==> src/rtl/distance_filter_if.sv <==
// distance_filter_if: raw sample input and filtered outputs of distance_filter.
interface distance_filter_if;
  logic       distance_valid;
  logic [7:0] distance;
  logic [7:0] avg_distance;
  logic       avg_valid;
  logic       obstacle;
  logic       stale;
  modport master (output distance_valid, distance, input avg_distance, avg_valid, obstacle, stale);
  modport slave (input distance_valid, distance, output avg_distance, avg_valid, obstacle, stale);
endinterface

==> src/rtl/distance_filter.sv <==
// distance_filter: moving-average distance smoother with hysteretic obstacle flag and sensor watchdog.
// Outlier rejection is compiled in when OUTLIER_REJECT_EN is defined.
module distance_filter #(
  parameter int LOG2_DEPTH     = 3,
  parameter int NEAR_CM        = 20,
  parameter int FAR_CM         = 30,
  parameter int TIMEOUT_CYCLES = 10_000_000
`ifdef OUTLIER_REJECT_EN
  , parameter int MAX_JUMP     = 40
`endif
) (
  input logic clk,
  input logic rst,
  input logic clear,
  distance_filter_if.slave bus
);
  localparam int DEPTH = 1 << LOG2_DEPTH;
  localparam int SW = 8 + LOG2_DEPTH;
  localparam int TW = $clog2(TIMEOUT_CYCLES + 1);
  localparam logic [7:0] NEAR = 8'(NEAR_CM);
  localparam logic [7:0] FAR = 8'(FAR_CM);
  localparam logic [TW-1:0] TMO = TW'(TIMEOUT_CYCLES);
  localparam logic [TW-1:0] TMO_LAST = TW'(TIMEOUT_CYCLES - 1);
  typedef enum logic {EMPTY, RUN} state_t;
  state_t state, state_next;
  logic [7:0] buffer [DEPTH];
  logic [LOG2_DEPTH-1:0] ptr, ptr_next;
  logic [SW-1:0] sum, sum_next, sum_new;
  logic [TW-1:0] cnt, cnt_next;
  logic [7:0] avg, avg_next, avg_new;
  logic avg_valid, avg_valid_next, obstacle, obstacle_next, stale, stale_next;
  logic sample, accept, prime, reject, force_prime;
  assign sample = bus.distance_valid && bus.distance != 8'd0;
`ifdef OUTLIER_REJECT_EN
  localparam logic [7:0] JUMP = 8'(MAX_JUMP);
  logic [2:0] rejects;
  logic [7:0] diff;
  logic jump;
  always_comb begin
    diff = bus.distance >= avg ? bus.distance - avg : avg - bus.distance;
    jump = sample && state == RUN && diff > JUMP;
    reject = jump && rejects != 3'd2;
    force_prime = jump && rejects == 3'd2;
  end
  always_ff @(posedge clk or negedge rst)
    if (!rst) rejects <= '0;
    else if (clear || accept) rejects <= '0;
    else if (reject) rejects <= rejects + 3'd1;
`else
  assign reject = 1'b0;
  assign force_prime = 1'b0;
`endif
  assign accept = sample && !reject;
  assign prime = accept && (state == EMPTY || force_prime);
  assign sum_new = prime ? {bus.distance, {LOG2_DEPTH{1'b0}}}
                         : sum - SW'(buffer[ptr]) + SW'(bus.distance);
  assign avg_new = sum_new[SW-1:LOG2_DEPTH];
  always_comb begin
    state_next = state;
    ptr_next = ptr;
    sum_next = sum;
    cnt_next = bus.distance_valid ? '0 : cnt == TMO ? cnt : cnt + TW'(1);
    avg_next = avg;
    avg_valid_next = 1'b0;
    obstacle_next = obstacle;
    stale_next = stale;
    if (clear) begin
      state_next = EMPTY;
      ptr_next = '0;
      sum_next = '0;
      cnt_next = '0;
      avg_next = '0;
      obstacle_next = 1'b0;
      stale_next = 1'b0;
    end else if (accept) begin
      state_next = RUN;
      ptr_next = prime ? '0 : ptr + 1'b1;
      sum_next = sum_new;
      avg_next = avg_new;
      avg_valid_next = 1'b1;
      stale_next = 1'b0;
      obstacle_next = avg_new < NEAR ? 1'b1 : avg_new >= FAR ? 1'b0 : obstacle;
    end else if (!bus.distance_valid && cnt == TMO_LAST) begin
      state_next = EMPTY;
      stale_next = 1'b1;
      obstacle_next = 1'b1;
    end
  end
  always_ff @(posedge clk or negedge rst)
    if (!rst) begin
      state <= EMPTY;
      ptr <= '0;
      sum <= '0;
      cnt <= '0;
      avg <= '0;
      avg_valid <= 1'b0;
      obstacle <= 1'b0;
      stale <= 1'b0;
    end else begin
      state <= state_next;
      ptr <= ptr_next;
      sum <= sum_next;
      cnt <= cnt_next;
      avg <= avg_next;
      avg_valid <= avg_valid_next;
      obstacle <= obstacle_next;
      stale <= stale_next;
    end
  // Priming fills every slot so the running sum and the buffer always agree.
  always_ff @(posedge clk)
    if (!clear && accept)
      for (int i = 0; i < DEPTH; i++)
        if (prime || ptr == LOG2_DEPTH'(i)) buffer[i] <= bus.distance;
  assign bus.avg_distance = avg;
  assign bus.avg_valid = avg_valid;
  assign bus.obstacle = obstacle;
  assign bus.stale = stale;
endmodule

==> src/flat_wrapper.sv <==
// flat-port wrapper written by rule: the top's interface ports become plain ports
module distance_filter_flat 
#(
  parameter int LOG2_DEPTH     = 3,
  parameter int NEAR_CM        = 20,
  parameter int FAR_CM         = 30,
  parameter int TIMEOUT_CYCLES = 10_000_000

)
  (clk, rst, clear, bus_distance_valid, bus_distance, bus_avg_distance, bus_avg_valid, bus_obstacle, bus_stale);
  distance_filter_if bus_i ();
  input logic clk;
  input logic rst;
  input logic clear;
  input wire logic [$bits(bus_i.distance_valid)-1:0] bus_distance_valid;
  input wire logic [$bits(bus_i.distance)-1:0] bus_distance;
  output wire logic [$bits(bus_i.avg_distance)-1:0] bus_avg_distance;
  output wire logic [$bits(bus_i.avg_valid)-1:0] bus_avg_valid;
  output wire logic [$bits(bus_i.obstacle)-1:0] bus_obstacle;
  output wire logic [$bits(bus_i.stale)-1:0] bus_stale;
  assign bus_i.distance_valid = bus_distance_valid;
  assign bus_i.distance = bus_distance;
  assign bus_avg_distance = bus_i.avg_distance;
  assign bus_avg_valid = bus_i.avg_valid;
  assign bus_obstacle = bus_i.obstacle;
  assign bus_stale = bus_i.stale;
  distance_filter #(.LOG2_DEPTH(LOG2_DEPTH), .NEAR_CM(NEAR_CM), .FAR_CM(FAR_CM), .TIMEOUT_CYCLES(TIMEOUT_CYCLES)) u_core (.clk(clk), .rst(rst), .clear(clear), .bus(bus_i));
endmodule
==> config.mk <==
export PLATFORM = ihp-sg13g2
export DESIGN_NAME = distance_filter_flat
export DESIGN_NICKNAME = d
export VERILOG_FILES = /design/src/rtl/distance_filter_if.sv /design/src/rtl/distance_filter.sv /design/src/flat_wrapper.sv
export SDC_FILE = /design/constraint.sdc
export NUM_CORES = 1
export LEC_CHECK = 0
export ABC_AREA = 1
export BUFFER_PORTS_ARGS = -buffer_cell sg13g2_buf_4
export CAP_MARGIN = 20
export CORE_MARGIN = 25
export CORE_UTILIZATION = 45
export CTS_BUF_LIST = sg13g2_buf_8 sg13g2_buf_16
export DETAILED_ROUTE_END_ITERATION = 8
export PLACE_DENSITY = 0.65
export REMOVE_ABC_BUFFERS = 1
export SETUP_SLACK_MARGIN = 0.05
export SLEW_MARGIN = 20
export SYNTH_ARGS = -nofsm -noshare
export SYNTH_HDL_FRONTEND = slang
export SYNTH_SLANG_ARGS = --single-unit
==> constraint.sdc <==
create_clock -name clk -period 2.09 [get_ports clk]
set_clock_uncertainty 0.2 [all_clocks]
set_input_delay 0.418 -clock clk [delete_from_list [all_inputs] [get_ports clk]]
set_output_delay 0.418 -clock clk [all_outputs]
set_load 0.02 [all_outputs]
Word level (Yosys, flattened, before mapping)
Memories as Yosys holds them, arrays and structs flattened.
Index checks and enable logic that the tools add are counted.
{"block": "totals", "register_bits": 50, "ramBits": 64, "out_inout_bits": 11, "wordCells": 93, "mem_count": 1}
{"block": "classes", "n_addsub": 4, "magnitude_cmp": 2, "n_eq_ne": 11, "muxes": 47, "bitwise": 1, "n_reduce_logical": 19}
{"memory": "u_core.buffer", "words": 8, "word_bits": 8, "read_ports": 1, "rd_clocked_by_memory_dff": 0, "write_ports": 8, "line": "distance_filter.sv:26", "rtl": "logic [7:0] buffer [DEPTH];"}
{"cell": "$mux 24", "count": 3}
{"cell": "$eq 24x24->1 const B", "count": 2}
{"cell": "$mux 1", "count": 36}
{"cell": "$mux 11", "count": 3}
{"cell": "$add 24x1->24 const B", "count": 1}
{"cell": "$mux 8", "count": 2}
{"cell": "$eq 3x3->1 const B", "count": 4}
{"cell": "$add 11x8->11", "count": 1}
{"cell": "$sub 11x8->11", "count": 1}
{"cell": "$mux 3", "count": 3}
{"cell": "$ge 8x5->1 const B", "count": 1}
{"cell": "$logic_or 1x1->1", "count": 8}
{"cell": "$lt 8x5->1 const B", "count": 1}
{"cell": "$reduce_bool 8->1", "count": 1}
{"cell": "$eq 3x2->1 const B", "count": 2}
{"cell": "$logic_and 1x1->1", "count": 4}
{"cell": "$ne 4x4->1 const B", "count": 1}
{"cell": "$add 3x1->3 const B", "count": 1}
{"cell": "$eq 3x1->1 const B", "count": 1}
{"cell": "$logic_not 3->1", "count": 1}
{"cell": "$ne 3x3->1 const B", "count": 1}
{"cell": "$reduce_bool 3->1", "count": 1}
{"cell": "$logic_not 1->1", "count": 2}
{"cell": "$reduce_and 2->1", "count": 1}
{"cell": "2 further kinds", "count": 2}

Logic depth before layout (Yosys ltp)
Gate-level depths: netlist of run 1.
{"block": "logic_depth", "ltp_word": 9, "depth_mapped": 31}

Least setup slack after synthesis of run 1
No wires, ideal clock.
{"block": "synth_path", "kind": "register -> register", "startpoint": "register u_core.ptr[0]", "endpoint": "register u_core.obstacle (netlist: u_core.bus.obstacle)", "setup_ns": 0.121, "t_arrival_ns": 1.919, "required_ns": 1.769, "slack_ns": -0.150, "stages_incl_launch_ff": 27, "path_buffers": 1, "synth_period_minus_slack_ns": 2.240, "cell_sequence": "dfrbpq_1 > buf_16 > nor2_2 > inv_2 > nor2b_2 > nor3_1 > nand2_2 > nand3_1 > nand3_1 > nand2_2 > xnor2_1 > o21ai_1 > nand2_2 > nand2_2 > nand2_2 > nand2_2 > nand2_2 > nand2_2 > nand2_2 > nand2_2 > nand3_1 > nand3_1 > nand2_2 > nor2_1 > nor2b_2 > nand2_2 > a21oi_2"}
{"block": "synth_between", "elab_chain_cells": 8, "word_cells_on_any_way": 11, "cone_classes": "add/sub (2); order compare (2); eq/ne (1); mux (4); reduce/logical (1); memory (1)"}
{"element": "from (decl)", "line": "distance_filter.sv:27", "rtl": "logic [LOG2_DEPTH-1:0] ptr, ptr_next;"}
{"element": "from (signal assigned)", "line": "distance_filter.sv:101", "rtl": "ptr <= ptr_next;"}
{"element": "$mem_v2 8x8 *"}
{"element": "$sub 11x8->11 *", "line": "distance_filter.sv:56", "rtl": ": sum - SW'(buffer[ptr]) + SW'(bus.distance);"}
{"element": "$add 11x8->11 *", "line": "distance_filter.sv:56"}
{"element": "$mux 11 *", "line": "distance_filter.sv:55", "rtl": "assign sum_new = prime ? {bus.distance, {LOG2_DEPTH{1'b0}}}"}
{"element": "$lt 8x5->1", "line": "distance_filter.sv:82", "rtl": "obstacle_next = avg_new < NEAR ? 1'b1 : avg_new >= FAR ? 1'b0 : obstacle;"}
{"element": "$mux 1", "line": "distance_filter.sv:82"}
{"element": "$mux 1", "line": "distance_filter.sv:75", "rtl": "end else if (accept) begin"}
{"element": "$mux 1", "line": "distance_filter.sv:67", "rtl": "if (clear) begin"}
{"element": "to (signal assigned)", "line": "distance_filter.sv:106", "rtl": "obstacle <= obstacle_next;"}
{"element": "to (decl)", "line": "distance_filter.sv:31", "rtl": "logic avg_valid, avg_valid_next, obstacle, obstacle_next, stale, stale_next;"}
Mark *: on every way between the ends. The rest lies on a longest branch, timed or not.
A chain may end at the register's enable or synchronous reset.

Worst setup path in the final report of run 1
Ends and elaborated chain as after synthesis.

==> flow_summary.ini, run 1 <==
[status]
run_status = finished with violations
failed_checks = fanout limit, setup timing

[synthesis]
yosysWarnings = 1
synth_seq_cells = 106
synthCells = 678
synth.distinct_cells = 33
synth.top_cells.by_area = dfrbpq_1 51%, nand2_1 9.3%, o21ai_1 8.4%, nand3_1 3.6%, nor2_1 3.1%
synth_seq_area_share_pct = 50.89
postSynth.topFlopCell = dfrbpq_1
synth.avg_cell_area_um2 = 15.05
synthDominantCellAreaShare_pct = 50.89
syn_area_mm2 = 0.01020
top_cell_type_by_total_area_after_synthesis = dfrbpq_1

[setup_path]
critPathCaptureType = flip-flop
path_buf_inv = 4
cp_slowest_stage_delay_ns = 0.24
start_kind = flip-flop
crit_path_frequent_cell = nand2_2
critPathArrivalTime_ns = 2.51
timing.setup.critical_path_class = reg2reg
critPathMaxFanout = 6
crit_slowest_cell = dfrbpq_2
worst_path_dominant_cell_family = simple AND/OR/NAND/NOR gates
worst_ep_required_time_ns = 2.07

[global_route]
grt_overflow_total = 0
grt_usage_pct = 6.973
grt_max_degree = 17
antenna_violations_before_repair = 0
grt_pass1_wl_um = 32390
first_global_vias = 5273

[power]
power.density_cell_area_mw_per_mm2 = 457.4
post-layout-total-power_mw = 5.940
netSwitchingPower_mw = 1.259
sequential_cell_fraction_of_total_power_pct = 53.2
pwr-share-comb_pct = 17.4
vdd_ir_drop_max_mv = 8.989
netSwitchingFraction_pct = 21.19
clkPwrFrac_pct = 29.4
p_int_mw = 4.680
leakagePower_nw = 638.3

[final_layout]
layout.cells.non_filler = 931
finish.instance_area_mm2 = 0.01299
synthToLayoutAreaGrowth_pct = 27.26
drive_gt1_share_pct = 17.29
utilization_pct = 58.82
nets = 939
diodes = 0
fillerInstances = 1229

[floorplan]
die_width_um = 200.6
dieHeight_um = 200.6
io_pins = 23
floorplan.initialDensity_pct = 46.22
nWellTaps = 0
die_area_mm2 = 0.04023
num_rows = 39
core_area_mm2 = 0.02208

[detailed_routing]
antenna_left = 0
metal2_length_um = 10590
drc_errors = 0
routed-wl-metal4_um = 835
drt_wl_total_um = 20160
drt-pass1-iter-count = 5
dr_total_vias = 5307
routed_via_density = 5.700
drt_first_iter_violations = 289
routed-wl-metal3_um = 8721
wl_per_cell_um = 21.65

[place]
port_buffers = 22
worst_case_setup_slack_after_placement_ns = -0.4419
dp_hpwl_um = 15300
routabilityCongestion = 0.5110
post-place-cells = 877
place_area_mm2 = 0.01180

[job]
maxCapViolations = 0

[clocking]
cts-root-buf = buf_8
h_tree_depth = 4
tritoncts_num_sinks = 106
tritoncts_clock_tree = done
max-clock-path-buffers = 2
cts_hold_repair.buffers = 0
numCtsBuffers = 17
cts.clk_slew.worst_paths_ns = 0.03
clk_latency_ns = 0.30

[sta]
finalWorstSetupSlack_ns = -0.4427
hold_viol_final = 0
finalWorstPathRequiredPeriod_ns = 2.533
slew_headroom_pct = 88.34
hold_ws_ns = 0.08409
worstMarginPinSlew_ns = 0.2924
finalSetupViolations = 8
grt_setup_unrepaired = yes
final.setup.tns_ns = -2.124
pins_over_their_fanout_limit = 1
final_max_slew_viol_count = 0
max_clock_freq_mhz = 394.8
final_min_period_over_clock_period_pct = 121.2

[worst_hold_path]
hp-class = reg2reg
## synthesized netlist by cell type, types with 10 or more instances
cell / count
a21oi_1: 30
a22oi_1: 19
buf_1: 29
dfrbpq_1: 106
inv_1: 45
nand2_1: 131
nand2_2: 26
nand2b_1: 10
nand3_1: 41
nor2_1: 43
nor2b_1: 15
nor3_1: 23
o21ai_1: 94
xnor2_1: 10
## power groups by stage
| stage | combinational [mW] | sequential, mW | clock (mW) |
|---|---|---|---|
| 6_report | 1.03 | 3.16 | 1.75 |
| 5_1_grt | 1.15 | 3.18 | 1.85 |
| 4_1_cts | 0.968 | 3.16 | 1.78 |
| 3_5_place_dp | 0.933 | 3.18 | 0 |
| 3_3_place_gp | 0.908 | 3.18 | 0 |
| 2_1_floorplan | 0.596 | 3.16 | 0 |
## repair_timing
item,4_1_cts,5_1_grt
endpoints found under the setup margin,12,16
setup buffers,18,17
pin swaps,16,26
gates resized for setup,19,33
## logic make-up after synthesis
group | synth area share [%]
and+or+nand+nor | 26.26
AOI/OAI and AO/OA | 14.15
buffers and inverters | 6.490
DFF | 50.89
xor gates and xnor gates | 2.134
other | 0.07113
## worst reg2reg max path, delay by kind of cell, from the launching register on
| family | cells | stage delay [ns] |
|---|---|---|
| simple gates | 19 | 1.15 |
| flops | 1 | 0.24 |
| compound gates | 4 | 0.39 |
| buf+inv | 4 | 0.32 |
| xor+xnor | 1 | 0.11 |
## worst paths after layout
path / from / to / slack (ns) / cells past startpoint
setup / recovery: u_core.ptr[0] / u_core.bus.obstacle / -0.44 / 28
hold / removal: u_core.cnt[23] / u_core.cnt[23] / 0.08 / 1
min in group asynchronous: rst / u_core.cnt[9] / 0.13 / 1
max in group asynchronous: rst / u_core.cnt[21] / 1.07 / 3
hold reg to reg: u_core.cnt[23] / u_core.cnt[23] / 0.08 / 1
setup reg to reg: u_core.ptr[0] / u_core.bus.obstacle / -0.44 / 28
## layer usage
metal,up-vias,part of all wire [%],track usage [%]
Metal1,2767,-,-
Metal5,-,0.060,0
Metal3,133,43,11.11
Metal4,6,4.1,0
Metal2,2401,53,17.44
## layout by cell type, fill, tap and decap left out, types with 4 or more instances in the layout
cell type,n
tiehi,64
inv_2,7
a21oi_2,5
nand2b_1,10
buf_8,4
a21oi_1,28
inv_1,46
dfrbpq_1,103
buf_2,27
buf_16,16
nand2_1,110
nor2b_1,13
nor2_2,13
nand2_2,47
nand3_1,41
nor2b_2,6
nor3_1,18
buf_4,24
nand4_1,6
or2_1,4
xnor2_1,10
nor3_2,6
nor2_1,39
buf_1,150
a22oi_1,19
o21ai_1,94
xor2_1,5
## area by class of cell
type,instances,area [um2],share of cell area (%)
flip-flops and latches,106,5198,40.03
multi-input cells,484,4487,34.55
clock inverters,6,32.66,0.2515
clock buffers,17,749.3,5.771
repair buffers,204,1753,13.50
inverters,50,301.2,2.319
tie cells,64,464.5,3.577
## flip-flops by register name, summed over array words and instances (netlist names)
register,cells
u_core.buffer,64
u_core.bus.avg_distance,7
u_core.bus.avg_valid,1
u_core.bus.obstacle,1
u_core.bus.stale,1
u_core.cnt,24
u_core.ptr,3
u_core.state,1
u_core.sum,4
(Power assumes the default switching activity.)
==> run 2, diff against run 1 <==
--- a/config.mk
+++ b/config.mk
@@ -7,14 +7,13 @@
 export LEC_CHECK = 0
 export ABC_AREA = 1
 export BUFFER_PORTS_ARGS = -buffer_cell sg13g2_buf_4
-export CAP_MARGIN = 20
 export CORE_MARGIN = 25
-export CORE_UTILIZATION = 45
+export CORE_UTILIZATION = 35
 export CTS_BUF_LIST = sg13g2_buf_8 sg13g2_buf_16
 export DETAILED_ROUTE_END_ITERATION = 8
-export PLACE_DENSITY = 0.65
+export PLACE_DENSITY = 0.53
 export REMOVE_ABC_BUFFERS = 1
-export SETUP_SLACK_MARGIN = 0.05
+export SETUP_SLACK_MARGIN = 0.1
 export SLEW_MARGIN = 20
 export SYNTH_ARGS = -nofsm -noshare
 export SYNTH_HDL_FRONTEND = slang
==> run 2 against run 1 <==
  * The run still ends with fanout limit, setup timing unresolved
  * Register-to-register slack worse by 0.02 ns
  * Global-route usage is 0.63 points lower
  * Maximum frequency down 0.61%
  * Critical endpoint is now u_core.sum[1]
  * Largest power group unchanged
==> flow_summary.ini, run 2 (synthesis gave the netlist of run 1 again) <==
[setup_path]
critPathCaptureType = flip-flop
crit_slowest_cell = dfrbpq_2
critPathArrivalTime_ns = 2.51
critPathMaxFanout = 4
cp_slowest_stage_delay_ns = 0.20
crit_path_frequent_cell = buf_1
timing.setup.critical_path_class = reg2reg
worst_ep_required_time_ns = 2.06
start_kind = flip-flop

[final_layout]
diodes = 0
layout_commonest_cell = buf_1
final_cell_mix = 223 x buf_1, 114 x nand2_1, 103 x dfrbpq_1
seqCellArea_mm2 = 0.005198
nets = 1030
drive_gt1_share_pct = 18.20
top_register = u_core.buffer
multi_input_comb_area_mm2 = 0.004521
fillerInstances = 1680
largest_register_ff_count = 64
synthToLayoutAreaGrowth_pct = 34.85
layout.cells.non_filler = 1022
finish.instance_area_mm2 = 0.01376

[floorplan]
nWellTaps = 0
core_area_mm2 = 0.02826
io_pins = 23
floorplan.initialDensity_pct = 36.11
dieHeight_um = 220.7
die_width_um = 220.7
num_rows = 44
die_area_mm2 = 0.04873

[detailed_routing]
metal2_length_um = 12410
routed_via_density = 5.441
dr_total_vias = 5561
drc_errors = 0
topmost_layer_with_routed_signal_wires = Metal5
drt-pass1-iter-count = 5
routed-wl-metal4_um = 689
antenna_left = 0
wl_per_cell_um = 22.23
routed-wl-metal3_um = 9617
drt_wl_total_um = 22720
drt_first_iter_violations = 209

[clocking]
max-clock-path-buffers = 2
cts.clk_slew.worst_paths_ns = 0.03
cts_hold_repair.buffers = 0
clk_latency_ns = 0.30
h_tree_depth = 4
tritoncts_clock_tree = done
cts-root-buf = buf_8
tritoncts_num_sinks = 106
numCtsBuffers = 17

[sta]
grt_setup_unrepaired = yes
pins_over_their_fanout_limit = 1
hold_ws_ns = 0.08621
finalWorstSetupSlack_ns = -0.4583
final_max_slew_viol_count = 0
slew_headroom_pct = 87.83
finalSetupViolations = 16
max_clock_freq_mhz = 392.4
finalWorstPathRequiredPeriod_ns = 2.548
worstMarginPinSlew_ns = 0.3051
hold_viol_final = 0
final_min_period_over_clock_period_pct = 121.9

[global_route]
grt_usage_pct = 6.338
grt_max_degree = 17
grt_pass1_wl_um = 35700
grt_overflow_total = 0
first_global_vias = 5626
antenna_violations_before_repair = 0

[status]
run_status = finished with violations
failed_checks = fanout limit, setup timing

[job]
maxCapViolations = 0

[place]
worst_case_setup_slack_after_placement_ns = -0.4420
post-place-cells = 884
dp_hpwl_um = 16140
place_area_mm2 = 0.01182
routabilityCongestion = 0.4775
port_buffers = 22

[power]
power.density_cell_area_mw_per_mm2 = 436.1
leakagePower_nw = 983.5
vdd_ir_drop_max_mv = 9.003

[worst_hold_path]
hp-class = reg2reg
==> run 2: changes by cell type in the layout (fill, tap and decap cells not counted), sizes merged <==
cell	delta
buf	+91
==> run 2: per-stage QoR <==
| step | utilization [%] | setup TNS [ns] | power (mW) |
|---|---|---|---|
| finish | 48.69 | -3.491 | 6.000 |
| global route | 48.69 | -6.567 | 6.258 |
| CTS | 47.62 | -2.240 | 5.986 |
| detailed placement | 41.83 | -2.289 | 4.128 |
| global placement | 41.83 | -1.918 | 4.104 |
| floorplan | - | -0.8356 | 3.761 |
==> run 2: power by group <==
group,internal (mW),switching [mW]
sequential,3.05,0.103
combinational,0.506,0.575
clock,1.16,0.606
total,4.72,1.28
==> run 2: layout make-up <==
class	instances	share of cell area, %
sequential	106	37.78
multi-input combinational	484	32.86
timing repair buffer	295	18.09
clock buffer	17	5.446
tie	64	3.376
inverter	50	2.215
clock inverter	6	0.2373
==> run 2: worst paths after layout <==
kind,start,depth (start not counted),slack [ns],end
setup / recovery,u_core.ptr[0],29,-0.46,u_core.sum[1]
hold / removal,u_core.cnt[23],1,0.09,u_core.cnt[23]
setup reg to reg,u_core.ptr[0],29,-0.46,u_core.sum[1]
hold reg to reg,u_core.cnt[23],1,0.09,u_core.cnt[23]
max in group asynchronous,rst,3,1.13,u_core.cnt[10]
min in group asynchronous,rst,1,0.11,u_core.cnt[8]
==> run 2: routing by layer <==
layer	GRT usage (%)	vias to the layer above
Metal5	0	-
Metal4	0	2
Metal3	10.16	127
Metal2	15.78	2476
Metal1	-	2956
==> run 2: what timing repair did <==
item                       CTS  global route
setup buffers               96            19
pin swaps                   26            26
gates resized for setup     33            42
setup endpoints to repair   13            24
hold endpoints to repair     0             0
==> run 2: critical path, delay by kind of cell (launching register included) <==
| kind | cells | cell delay, ns |
|---|---|---|
| AO/OA/AOI/OAI | 1 | 0.05 |
| buffers and inverters | 16 | 1.14 |
| flip-flops | 1 | 0.20 |
| AND/OR/NAND/NOR | 12 | 0.83 |
==> run 3, diff against run 2 <==
--- a/config.mk
+++ b/config.mk
@@ -7,11 +7,13 @@
 export LEC_CHECK = 0
 export ABC_AREA = 1
 export BUFFER_PORTS_ARGS = -buffer_cell sg13g2_buf_4
+export CELL_PAD_IN_SITES_DETAIL_PLACEMENT = 1
+export CELL_PAD_IN_SITES_GLOBAL_PLACEMENT = 1
 export CORE_MARGIN = 25
 export CORE_UTILIZATION = 35
 export CTS_BUF_LIST = sg13g2_buf_8 sg13g2_buf_16
 export DETAILED_ROUTE_END_ITERATION = 8
-export PLACE_DENSITY = 0.53
+export PLACE_DENSITY = 0.64
 export REMOVE_ABC_BUFFERS = 1
 export SETUP_SLACK_MARGIN = 0.1
 export SLEW_MARGIN = 20
==> run 3 against run 2 <==
  * Cell count is 3.4% lower
  * Critical path type unchanged
  * Maximum frequency decreased by 1.5%
  * Sequential share of layout area rose by 0.46 points
  * Highest routed layer unchanged
  * Global-route usage is 0.24 points higher
  * Wire length rose by 9.4%
  * Combinational power is 5% lower
  * Count of clock-buffer cells in the layout unchanged
  * The run still ends with fanout limit, setup timing unresolved
  * Critical path depth increased by 2
  * Register-to-register slack lost 0.04 ns
  * Worst setup slack worse by 0.038 ns
  * Flip-flop and latch count unchanged
  * Largest cell class unchanged
==> flow_summary.ini, run 3 (synthesis gave the netlist of run 1 again) <==
[status]
run_status = finished with violations
failed_checks = fanout limit, setup timing

[power]
leakagePower_nw = 890.0
power.density_cell_area_mw_per_mm2 = 438.2
vdd_ir_drop_max_mv = 13.83

[final_layout]
final_cell_mix = 179 x buf_1, 113 x nand2_1, 102 x dfrbpq_1
largest_register_ff_count = 64
layout_commonest_cell = buf_1
diodes = 0
finish.instance_area_mm2 = 0.01360
nets = 995
drive_gt1_share_pct = 20.16
synthToLayoutAreaGrowth_pct = 33.29
fillerInstances = 2032
utilization_pct = 48.13
top_register = u_core.buffer

[detailed_routing]
drt_first_iter_violations = 284
drt-pass1-iter-count = 4
wl_per_cell_um = 25.19
topmost_layer_with_routed_signal_wires = Metal5
routed-wl-metal4_um = 598
drc_errors = 0
antenna_left = 0
metal2_length_um = 14040
routed-wl-metal3_um = 10210
dr_total_vias = 5518
routed_via_density = 5.591
drt_wl_total_um = 24860

[clocking]
clk_latency_ns = 0.31
tritoncts_num_sinks = 106
h_tree_depth = 4
cts.clk_slew.worst_paths_ns = 0.03
max-clock-path-buffers = 2
numCtsBuffers = 17
tritoncts_clock_tree = done
cts-root-buf = buf_8

[sta]
hold_viol_final = 0
finalSetupViolations = 21
worstMarginPinSlew_ns = 0.3013
grt_setup_unrepaired = yes
final.setup.tns_ns = -6.305
hold_ws_ns = 0.09075
max_clock_freq_mhz = 386.6
final_max_slew_viol_count = 0
finalWorstSetupSlack_ns = -0.4967
finalWorstPathRequiredPeriod_ns = 2.587
final_min_period_over_clock_period_pct = 123.8
slew_headroom_pct = 87.98
pins_over_their_fanout_limit = 1

[floorplan]
die_area_mm2 = 0.04873
floorplan.initialDensity_pct = 36.11
io_pins = 23
die_width_um = 220.7
core_area_mm2 = 0.02826
dieHeight_um = 220.7
nWellTaps = 0
num_rows = 44

[place]
place_area_mm2 = 0.01187
routabilityCongestion = 0.4755
worst_case_setup_slack_after_placement_ns = -0.4470
dp_hpwl_um = 17130
port_buffers = 22

[setup_path]
critPathCaptureType = flip-flop
timing.setup.critical_path_class = reg2reg
crit_slowest_cell = dfrbpq_2
worst_ep_required_time_ns = 2.06
cp_slowest_stage_delay_ns = 0.19
crit_path_frequent_cell = buf_1
setup.reg_to_reg.worst_slack_ns = -0.50
path_buf_inv = 24
worst_path_dominant_cell_family = buffers and inverters
critPathMaxFanout = 2
critPathArrivalTime_ns = 2.56
start_kind = flip-flop

[global_route]
grt_pass1_wl_um = 36960
grt_usage_pct = 6.576
first_global_vias = 5762
grt_overflow_total = 0
grt_max_degree = 17
antenna_violations_before_repair = 0

[job]
maxCapViolations = 0

[worst_hold_path]
hp-class = reg2reg
-- run 3: cell types whose count changed in the layout (fill, tap and decap cells not counted) --
cell      before  now
buf_8          7   11
buf_1        223  179
dfrbpq_2       3    4
nand2_1      114  113
buf_2         42   47
nand2_2       43   44
nor3_1        13   11
nor2_2        16   18
dfrbpq_1     103  102
nor2_1        36   34
nor2b_1       11   13
nor2b_2        8    6
nor3_2        11   13
-- run 3: layout make-up --
class | count | area [um2] | area share, %
multi-input combinational | 484 | 4540 | 33.38
tie | 64 | 464.5 | 3.415
clock inverter | 6 | 32.66 | 0.2401
clock buffer | 17 | 749.3 | 5.510
inverter | 50 | 304.8 | 2.241
sequential | 106 | 5200 | 38.23
timing repair buffer | 260 | 2310 | 16.98
-- run 3: path summary, 6_finish.rpt --
path                            depth (start not counted)                start             endpoint
worst max-delay path                                   31        u_core.cnt[1]        u_core.cnt[6]
worst min-delay path                                    2  u_core.buffer[2][4]  u_core.buffer[2][4]
worst max register to register                         31        u_core.cnt[1]        u_core.cnt[6]
worst min register to register                          2  u_core.buffer[2][4]  u_core.buffer[2][4]
max in group asynchronous                               3                  rst        u_core.cnt[6]
min in group asynchronous                               1                  rst       u_core.sum[10]
-- run 3: routing by layer --
metal | global-route usage [%] | up-vias
Metal1 | - | 2885
Metal4 | 0.1543 | 3
Metal3 | 10.04 | 87
Metal2 | 16.87 | 2543
Metal5 | 0 | -
-- run 3: repair_timing --
item                                    in CTS  in global routing
pin swaps                                   21                 31
setup buffers                               68                 17
resized for setup                           29                 52
endpoints found under the setup margin      15                 23
hold buffers                                 0                  0
-- run 3: power by group --
group / total, mW / internal [mW] / switching [mW]
Combinational: 1.03 / 0.467 / 0.565
Sequential: 3.16 / 3.05 / 0.104
Clock: 1.77 / 1.16 / 0.613
Total: 5.96 / 4.68 / 1.28
-- run 3: through the flow --
step                      power (mW)  cells
after floorplan                3.761    704
after global placement         4.112    879
after detailed placement       4.139    879
after CTS                      5.940    970
after global routing           6.210    987
final                          5.959    987
-- run 3: worst min-delay path: stages (launching register included) --
cell      delay [ns]
dfrbpq_1        0.18
nand2_1         0.04
o21ai_1         0.04
